## src/rtl/upper_imm_extractor.sv

```systemverilog
// upper_imm_extractor
// Extracts a 16-bit upper immediate from a 32-bit packed word by
// logically right-shifting it SHAMT places, one bit per clock.
//
// Optional feature macro: UPPER_IMM_LOWCHK_EN
//   defined   : err reports whether any bit shifted out was nonzero
//   undefined : err is tied low and the discard accumulator is not built
//
// Handshake: out_valid is high for the whole DONE state. The result is
// transferred on a rising edge where out_valid and out_ready are both high.
// out_imm and err stay constant while out_valid is high. start is only
// looked at in IDLE. Any start seen in SHIFT or DONE is dropped, never queued.
module upper_imm_extractor #(
    parameter int SHAMT = 16
) (
    input  logic        clk,
    input  logic        rst,
    input  logic        start,
    input  logic [31:0] in_word,
    output logic        busy,
    output logic        out_valid,
    input  logic        out_ready,
    output logic [15:0] out_imm,
    output logic        err,
    output logic [1:0]  state_dbg
);

    typedef enum logic [1:0] {
        IDLE  = 2'd0,
        SHIFT = 2'd1,
        DONE  = 2'd2
    } state_t;

    // Counter value present during the final shift. The counter tops out
    // at SHAMT (at most 16), so 5 bits never wrap.
    localparam logic [4:0] LAST_CNT = 5'(SHAMT - 1);

    state_t      state_q;
    state_t      state_d;
    logic [31:0] work_q;
    logic [4:0]  cnt_q;

    // Next-state decode
    always_comb begin
        state_d = state_q;
        case (state_q)
            IDLE:    if (start)             state_d = SHIFT;
            SHIFT:   if (cnt_q == LAST_CNT) state_d = DONE;
            DONE:    if (out_ready)         state_d = IDLE;
            default:                        state_d = IDLE;
        endcase
    end

    // State register. Reset takes priority over start and out_ready.
    always_ff @(posedge clk) begin
        if (rst) state_q <= IDLE;
        else     state_q <= state_d;
    end

    // Work register and shift counter.
    // In IDLE, start captures the input word. Later changes to in_word
    // have no effect on this job.
    always_ff @(posedge clk) begin
        if (rst) begin
            work_q <= 32'h0;
            cnt_q  <= 5'd0;
        end else begin
            case (state_q)
                IDLE: begin
                    if (start) begin
                        work_q <= in_word;
                        cnt_q  <= 5'd0;
                    end
                end
                SHIFT: begin
                    work_q <= {1'b0, work_q[31:1]};
                    cnt_q  <= cnt_q + 5'd1;
                end
                default: begin
                    work_q <= work_q;
                    cnt_q  <= cnt_q;
                end
            endcase
        end
    end

`ifdef UPPER_IMM_LOWCHK_EN
    logic acc_q;

    // Accumulate every bit that falls off the bottom of the work register
    always_ff @(posedge clk) begin
        if (rst) begin
            acc_q <= 1'b0;
        end else begin
            case (state_q)
                IDLE:    if (start) acc_q <= 1'b0;
                SHIFT:   acc_q <= acc_q | work_q[0];
                default: acc_q <= acc_q;
            endcase
        end
    end

    assign err = acc_q;
`else
    assign err = 1'b0;
`endif

    assign busy      = (state_q == SHIFT);
    assign out_valid = (state_q == DONE);
    assign out_imm   = work_q[15:0];
    assign state_dbg = state_q;

endmodule
```

## config.mk

```make
export PLATFORM = ihp-sg13g2
export DESIGN_NAME = upper_imm_extractor
export DESIGN_NICKNAME = d
export VERILOG_FILES = /design/src/rtl/upper_imm_extractor.sv
export SDC_FILE = /design/constraint.sdc
export NUM_CORES = 1
export LEC_CHECK = 0
export BUFFER_PORTS_ARGS = -buffer_cell sg13g2_buf_2
export CORE_UTILIZATION = 50
export CTS_BUF_LIST = sg13g2_buf_4 sg13g2_buf_8
export DETAILED_ROUTE_END_ITERATION = 8
export GPL_ROUTABILITY_DRIVEN = 0
export PLACE_DENSITY_LB_ADDON = 0.08
export SKIP_CTS_REPAIR_TIMING = 1
export SLEW_MARGIN = 20
export SYNTH_ARGS = -nofsm -noshare
export SYNTH_HDL_FRONTEND = slang
export SYNTH_SLANG_ARGS = --single-unit
```

## constraint.sdc

```tcl
create_clock -name clk -period 1 [get_ports clk]
set_input_delay 0.1 -clock clk [delete_from_list [all_inputs] [get_ports clk]]
set_output_delay 0.1 -clock clk [all_outputs]
set_load 0.02 [all_outputs]
```

==> results of run 1 <==
kinds of logic (layout without fill, tap and decap cells):
logic type,Yosys count,after routing,share of synthesized area
AO/OA/AOI/OAI,69,69,0.209
buffers and inverters,71,150,0.164
flip-flops,39,39,0.497
multiplexers,3,3,0.0142
other,2,40,0.00378
AND/OR/NAND/NOR,55,55,0.112
cell type report:
type	instances	share of cell area
sequential	39	0.384
multi-input combinational	127	0.274
timing repair buffer	106	0.218
tie	40	0.0583
inverter	34	0.0386
clock buffer	9	0.0262
clock inverter	1	0.00109
worst max-delay path, cell delays in order, from the launching register on:
cell	delay (ns)
dfrbpq_2	0.19
o21ai_1	0.18
buf_2	0.18
buf_1	0.09
buf_2	0.08
a21oi_2	0.03
a221oi_1	0.12
metrics by stage:
| step | cells | util | hold slack [ns] |
|---|---|---|---|
| detailed placement | 329 | 0.621 | 0.278 |
| floorplan | 277 | - | 0.213 |
| global route | 356 | 0.686 | 0.0391 |
| global placement | 329 | 0.621 | 0.280 |
| finish | 356 | 0.686 | 0.0462 |
| CTS | 339 | 0.640 | 0.0390 |
worst max-delay path by stage:
stage / from / endpoint / slack [ns]
after floorplan: state_dbg[0] / work_q[0] / 0.06
final: state_dbg[0] / work_q[30] / 0.001
after global placement: state_dbg[1] / work_q[24] / 0.06
after global routing: state_dbg[0] / work_q[30] / -0.07
after CTS: state_dbg[0] / work_q[26] / -0.01
after detailed placement: state_dbg[0] / work_q[26] / 0.005
synthesized netlist by cell type, types with 3 or more instances:
cell      number  share of area
buf_4          5          0.019
mux2_1         3          0.014
nor3_1         5          0.012
buf_1         21          0.040
buf_2          3         0.0071
nand2_1       32          0.060
nor2_1        10          0.019
a221oi_1      32           0.12
dfrbpq_1      39           0.50
inv_1         33          0.047
buf_8          8          0.049
a21oi_1       33          0.078
layer usage:
layer   track usage  wire, um
Metal3        0.100      3040
Metal2        0.171      3920
Metal4            0        74
Metal5            0         0
power by group through the flow:
stage | clock network, mW | registers [mW] | logic, mW
6_report | 0.675 | 2.29 | 0.471
5_1_grt | 0.756 | 2.30 | 0.522
4_1_cts | 0.696 | 2.28 | 0.402
3_5_place_dp | 0 | 2.31 | 0.400
3_3_place_gp | 0 | 2.30 | 0.395
2_1_floorplan | 0 | 2.29 | 0.299
sequential cells by signal, summed over array words and instances, names as in the netlist:
name / flops
cnt_q: 5
work_q: 32
state_dbg: 2
==> reports/qor.csv, run 1 <==
stage;metric;value;unit
die;row cnt;22;
critical_path;R2R Path End;work_q[30];
routing;# DRC;0;
synth;Yosys reg bits;39;
critical_path;Max FO, Critical Path;6;
synth;Mapped Avg Cell Area;16.1;um2
placement;I/O Buffers;55;
finish;most common cell after layout, fill and taps aside;buf_2;
timing;Final Hold Viols;0;
critical_path;arrival time at the worst endpoint;1.08;ns
grt;initial antenna violation count;0;
die;Die H;123;um
power;sequential power share;0.666;
power;Pwr per Cell Area;689;nW/um2
timing;max-fanout violation count;0;
finish;most frequent cells in the layout;buf_2, tiehi, dfrbpq_1;
timing;fin worst setup slack;0.00100;ns
routing;initial DRC count;76;
synth;top_reg_cell synth;dfrbpq_1;
routing;Routed Antenna Nets;0;
routing;Vias;1834;
die;initial core utilization;0.529;
timing;RSZ-0062 raised after global routing;yes;
power;Pleak;170;nW
clock_network;# H-tree levels;3;
finish;Nets;393;
synth;Seq/Total Area, Yosys;0.497;
die;die width;123;um
synth;Yosys warning total;1;
timing;fmax;1000;MHz
job;max cap viols;0;
outcome;outcome;finished, final reports clean;
timing;final setup TNS;0;ns
power;switching part of the total;0.185;
synth;Cells after Synth;239;
critical_path;CP Class;reg -> reg;
min_path;WHS Path Cells;3;
clock_network;CTS Sinks;39;
finish;fraction of layout cells with a size suffix above 1;0.295;
grt;grt ovf;0;
clock_network;clock transition at the registers of the reported paths;0.04;ns
timing;Final Setup Violations;0;
finish;diode count;0;
critical_path;Reg2Reg Depth;6;
placement;Place WS;0.00508;ns
power;Clock power frac;0.196;
finish;Area Growth Syn to Fin;29.6;%
finish;FF/Latch Area;1910;um2
critical_path;Req. time, crit path;1.09;ns
min_path;hold_sp;in_word[15];
grt;vias in the first global route;1863;
routing;DR vias/cell;5.15;
power;Max IR drop VDD;21.7;mV
die;tapcell count;0;
clock_network;cts bufs inserted;9;
finish;area taken by multi-input logic gates;1360;um2
min_path;Worst Hold End;work_q[15];
grt;largest net degree at the start of global routing;9;
placement;Cell Area, Placed;4510;um2
clock_network;CTS tree;built;
timing;Final Cycle Share;0.999;
grt;first-pass GRT wire length;11.3;mm
timing;Slew @ Worst Pin;0.201;ns
min_path;HP Class;in -> reg;
finish;fill count;372;
synth;number of library cell types mapped by synthesis;23;
power;total power;3.43;mW
critical_path;R2R Setup Slk;0.001;ns
grt;Overall Global Routing Usage;0.0655;
clock_network;Max Root-Sink Buffers;2;
routing;final WL;7.04;mm
critical_path;crit path launch type;register;
clock_network;CTS Root Cell;buf_4;
timing;Clock Skew;0.00314;ns
die;# IOs;57;
power;internal power;2.80;mW
critical_path;reg-to-reg startpoint;state_dbg[0];
finish;Design Area, Final;4980;um2
routing;drt pass-1 iters;4;
die;area of the die;15100;um2
placement;HPWL Detailed;5.36;mm
die;core area;7260;um2
routing;average routed wire per standard cell;19.8;um
power;NetSw;0.635;mW
synth;Post-Syn Area;3840;um2
power;Combinational Power Share;0.137;
timing;Max-slew headroom;0.920;
clock_network;Worst-Skew Late Latency;0.23;ns
timing;min cycle time layout;0.999;ns
timing;Max Slew Vio Count;0;
critical_path;CP endpoint kind;register;
Note: power is estimated with default switching activity, not from simulation.
==> run 2, diff against run 1 <==
clock period = 1.1 ns   (was 1 ns; I/O delays follow)
==> run 2 against run 1 <==
Against the previous run: non-clock buffer count decreased by 14; cell count decreased by 3.9%; critical endpoint is now work_q[28]; highest routed layer unchanged; sequential share of layout area is 2.9 points higher; largest cell class unchanged; cell area decreased by 7.1%; count of clock-buffer cells in the layout is the same; setup slack gained 0.090 ns; clock skew grew 0.00078 ns.
==> reports/qor.csv, run 2 (synthesized netlist as in run 1, its figures left out) <==
stage;metric;value;unit
finish;most common cell after layout, fill and taps aside;buf_2;
critical_path;Req. time, crit path;1.19;ns
finish;Area Growth Syn to Fin;20.3;%
power;Max IR drop VDD;7.99;mV
clock_network;cts bufs inserted;9;
timing;RSZ-0062 raised after global routing;no;
critical_path;Worst path top cell family by delay;compound AO/OA/AOI/OAI gates;
clock_network;Max Root-Sink Buffers;2;
critical_path;Reg2Reg Depth;5;
grt;grt ovf;0;
die;# IOs;57;
clock_network;Worst-Skew Late Latency;0.23;ns
critical_path;buffer and inverter count on the worst path;2;
grt;initial antenna violation count;0;
power;Pwr per Cell Area;661;nW/um2
placement;HPWL Detailed;5.55;mm
critical_path;reg-to-reg startpoint;state_dbg[0];
timing;Slew @ Worst Pin;0.189;ns
finish;fill count;402;
critical_path;crit-path cells;o21ai_1 > buf_2 > buf_4 > a21oi_1 > a221oi_1;
finish;max reg flops;32;
finish;most flop-heavy register;work_q;
clock_network;clock transition at the registers of the reported paths;0.04;ns
placement;dpl cells;325;
finish;fraction of layout cells with a size suffix above 1;0.237;
finish;Nets;379;
die;core area;7260;um2
clock_network;CTS Root Cell;buf_4;
timing;Max Slew Vio Count;0;
critical_path;Max FO, Critical Path;8;
clock_network;CTS tree;built;
routing;Vias;1812;
timing;Clock Skew;0.00393;ns
critical_path;R2R Setup Slk;0.09;ns
critical_path;Critical Path Max Stage Delay;0.21;ns
routing;# DRC;0;
min_path;HP Class;in -> reg;
finish;non-filler cells, final;342;
timing;Max-slew headroom;0.925;
timing;max-fanout violation count;0;
finish;FF/Latch Area;1910;um2
grt;first-pass GRT wire length;11.2;mm
critical_path;R2R Path End;work_q[28];
routing;DR vias/cell;5.30;
die;Die H;123;um
timing;final setup TNS;0;ns
timing;Final Setup Violations;0;
die;die width;123;um
critical_path;termination of the worst setup path;work_q[28];
die;row cnt;22;
power;total power;3.06;mW
die;area of the die;15100;um2
outcome;outcome;finished, final reports clean;
finish;area taken by multi-input logic gates;1290;um2
placement;I/O Buffers;55;
critical_path;Critical Path Slowest Stage Cell;dfrbpq_1;
routing;drt pass-1 iters;4;
timing;Final Cycle Share;0.917;
finish;diode count;0;
clock_network;CTS Sinks;39;
critical_path;crit path launch type;register;
finish;most frequent cells in the layout;buf_2, tiehi, dfrbpq_1;
routing;initial DRC count;85;
die;tapcell count;0;
critical_path;arrival time at the worst endpoint;1.09;ns
power;Pleak;181;nW
job;max cap viols;0;
critical_path;CP Class;reg -> reg;
grt;largest net degree at the start of global routing;9;
die;initial core utilization;0.529;
timing;Final Hold Viols;0;
grt;vias in the first global route;1844;
timing;fmax;991;MHz
routing;average routed wire per standard cell;20.6;um
routing;final WL;7.06;mm
critical_path;number of cells on the critical path;5;
routing;Routed Antenna Nets;0;
critical_path;Critical Path Source;state_dbg[0];
clock_network;# H-tree levels;3;
grt;Overall Global Routing Usage;0.0654;
timing;min cycle time layout;1.01;ns
critical_path;CP endpoint kind;register;
run 2: cell types whose count changed in the layout (fill, tap and decap cells not counted), sizes merged:
cell / delta
buf: -14
run 2: tightest hold or removal path, cell delays in order:
cell      delay (ns)
buf_2           0.06
nand2_1         0.03
a221oi_1        0.05
run 2: report_power, final:
group,switching [mW],internal (mW),total (mW)
clock,0.319,0.302,0.621
sequential,0.0417,2.03,2.07
combinational,0.206,0.155,0.361
total,0.566,2.49,3.06
run 2: how the worst min path moves through the flow:
| stage | from | endpoint | slack [ns] | cells after the start |
|---|---|---|---|---|
| 3_3_place_gp | in_word[12] | work_q[12] | 0.29 | 3 |
| 2_1_floorplan | in_word[0] | work_q[0] | 0.22 | 2 |
| 6_report | in_word[16] | work_q[16] | 0.05 | 3 |
| 3_5_place_dp | in_word[13] | work_q[13] | 0.29 | 3 |
| 4_1_cts | in_word[13] | work_q[13] | 0.05 | 3 |
| 5_1_grt | in_word[7] | work_q[7] | 0.04 | 3 |
run 2: metal layers:
layer | part of all wire | track usage | wire length [um]
Metal2 | 0.56 | 0.171 | 3930
Metal3 | 0.44 | 0.0994 | 3080
Metal4 | 0.0078 | 0 | 55
Metal5 | 0 | 0 | 0
run 2: metrics by stage:
| stage | utilization | worst slack, ns | instance area [um2] | hold WS, ns |
|---|---|---|---|---|
| floorplan | - | 0.160 | 4120 | 0.223 |
| global placement | 0.607 | 0.0881 | 4410 | 0.291 |
| detailed placement | 0.607 | 0.0373 | 4410 | 0.290 |
| CTS | 0.626 | 0.0197 | 4550 | 0.0487 |
| global route | 0.637 | 0.00766 | 4630 | 0.0388 |
| finish | 0.637 | 0.0914 | 4630 | 0.0538 |
run 2: cell type report:
cell class	instances	share of cell area
Sequential cell	39	0.413
Multi-Input combinational cell	127	0.278
Timing Repair Buffer	92	0.175
Tie cell	40	0.0627
Inverter	34	0.0412
Clock buffer	9	0.0282
Clock inverter	1	0.00118
==> run 3, diff against run 2 <==
ABC_AREA = 1   (was default)
==> run 3 against run 2 <==
Against the previous run: utilization is 1.8 points higher; highest routed layer unchanged; sequential power hardly changed; cell area is 2.8% higher; largest power group unchanged; largest cell class unchanged; worst hold slack worse by 0.023 ns.
==> reports/qor.csv, run 3 <==
stage;metric;value;unit
min_path;HP Class;in -> reg;
finish;diode count;0;
timing;max-fanout violation count;0;
synth;Yosys reg bits;39;
placement;HPWL Detailed;5.43;mm
finish;FF/Latch Area;1910;um2
die;Die H;123;um
grt;Overall Global Routing Usage;0.0639;
finish;area taken by multi-input logic gates;1360;um2
outcome;outcome;finished, final reports clean;
synth;Cells after Synth;275;
power;Combinational Power Share;0.128;
synth;most frequent cell after synthesis;a21oi_1;
timing;Max-slew headroom;0.916;
power;Max IR drop VDD;8.96;mV
finish;Nets;420;
die;area of the die;15100;um2
die;tapcell count;0;
die;initial core utilization;0.529;
grt;vias in the first global route;1912;
timing;Final Setup Violations;0;
finish;final core occ;0.655;
timing;Final Cycle Share;0.889;
timing;fmax;1020;MHz
clock_network;CTS Sinks;39;
die;# IOs;57;
clock_network;clock transition at the registers of the reported paths;0.04;ns
critical_path;crit path launch type;register;
finish;non-filler cells, final;383;
routing;DR vias/cell;4.59;
finish;max reg flops;32;
power;switching part of the total;0.185;
clock_network;CTS Root Cell;buf_4;
finish;most common cell after layout, fill and taps aside;a21oi_1;
synth;Seq/Total Area, Yosys;0.497;
finish;most flop-heavy register;work_q;
routing;Routed Antenna Nets;0;
routing;initial DRC count;58;
placement;dpl cells;371;
power;internal power;2.52;mW
clock_network;cts bufs inserted;9;
timing;RSZ-0062 raised after global routing;no;
synth;area share of the largest cell type after synthesis;0.497;
power;Clock power frac;0.194;
clock_network;# H-tree levels;3;
routing;average routed wire per standard cell;17.0;um
grt;initial antenna violation count;0;
synth;Synth area leader;dfrbpq_1;
timing;min cycle time layout;0.978;ns
power;total power;3.09;mW
power;NetSw;0.571;mW
finish;fill count;399;
synth;top area cells in the synthesized netlist;dfrbpq_1, a21oi_1, o21ai_1;
critical_path;Req. time, crit path;0.99;ns
clock_network;Max Root-Sink Buffers;2;
timing;Final Hold Viols;0;
finish;most frequent cells in the layout;a21oi_1, buf_2, nor2_1;
die;die width;123;um
power;Pwr per Cell Area;649;nW/um2
critical_path;CP Class;reg -> out;
job;max cap viols;0;
timing;Slew @ Worst Pin;0.211;ns
grt;first-pass GRT wire length;10.9;mm
routing;drt pass-1 iters;4;
critical_path;arrival time at the worst endpoint;0.87;ns
synth;top_reg_cell synth;dfrbpq_1;
clock_network;Worst-Skew Late Latency;0.22;ns
timing;Max Slew Vio Count;0;
synth;Mapped Avg Cell Area;14.0;um2
placement;I/O Buffers;55;
routing;Vias;1759;
synth;Yosys warning total;1;
clock_network;CTS tree;built;
critical_path;Max FO, Critical Path;5;
critical_path;CP endpoint kind;primary output;
die;core area;7260;um2
power;Pleak;176;nW
synth;synth cell count leaders;a21oi_1, nor2_1, inv_1, dfrbpq_1, o21ai_1;
synth;number of library cell types mapped by synthesis;18;
finish;fraction of layout cells with a size suffix above 1;0.211;
finish;Area Growth Syn to Fin;23.6;%
timing;Clock Skew;0.00485;ns
grt;grt ovf;0;
synth;Post-Syn Area;3850;um2
power;sequential power share;0.678;
die;row cnt;22;
routing;# DRC;0;
grt;largest net degree at the start of global routing;9;
routing;final WL;6.52;mm
timing;final setup TNS;0;ns
==> run 3: layout make-up <==
cell class / instances / share of cell area
Clock buffer: 9 / 0.0275
Clock inverter: 1 / 0.00114
Inverter: 42 / 0.0496
Multi-Input combinational cell: 159 / 0.286
Sequential cell: 39 / 0.402
Tie cell: 40 / 0.0610
Timing Repair Buffer: 93 / 0.173
==> run 3: layer usage <==
metal   GRT usage  wire length (um)
Metal2      0.162              3850
Metal4          0                21
Metal3      0.101              2650
Metal5          0                 0
==> run 3: logic make-up after synthesis <==
| group | count (synthesis) | synth area share |
|---|---|---|
| buffers and inverters | 75 | 0.146 |
| AOI/OAI and AO/OA | 102 | 0.241 |
| DFF | 39 | 0.497 |
| and+or+nand+nor | 57 | 0.112 |
| other | 2 | 0.00377 |
==> run 3: metrics by stage <==
stage / hold slack (ns) / setup WS [ns] / instance area [um2]
2_1_floorplan: 0.163 / 0.209 / 4120
3_3_place_gp: 0.258 / 0.127 / 4600
3_5_place_dp: 0.261 / 0.0810 / 4600
4_1_cts: 0.0178 / 0.0581 / 4730
5_1_grt: 0.0139 / 0.0154 / 4760
6_report: 0.0308 / 0.122 / 4760
==> run 3: power groups by stage <==
stage	registers, mW	logic (mW)	clock network (mW)
after floorplan	2.10	0.278	0
after global placement	2.11	0.387	0
after detailed placement	2.12	0.393	0
after CTS	2.10	0.394	0.622
after global routing	2.10	0.450	0.678
final	2.09	0.395	0.599
==> run 3: worst paths after layout <==
path                                     end          from  depth (start not counted)  slack (ns)
worst min register to register      cnt_q[2]      cnt_q[2]                          2        0.29
worst min-delay path            state_dbg[0]           rst                          2        0.03
worst max-delay path                    busy  state_dbg[1]                          5        0.12
worst max register to register    work_q[15]  state_dbg[0]                          6        0.13
==> run 3: critical path, cell delays in order (launching register included) <==
cell      delay (ns)
dfrbpq_1        0.20
inv_2           0.06
nand2_1         0.08
buf_2           0.11
inv_1           0.09
buf_2           0.12
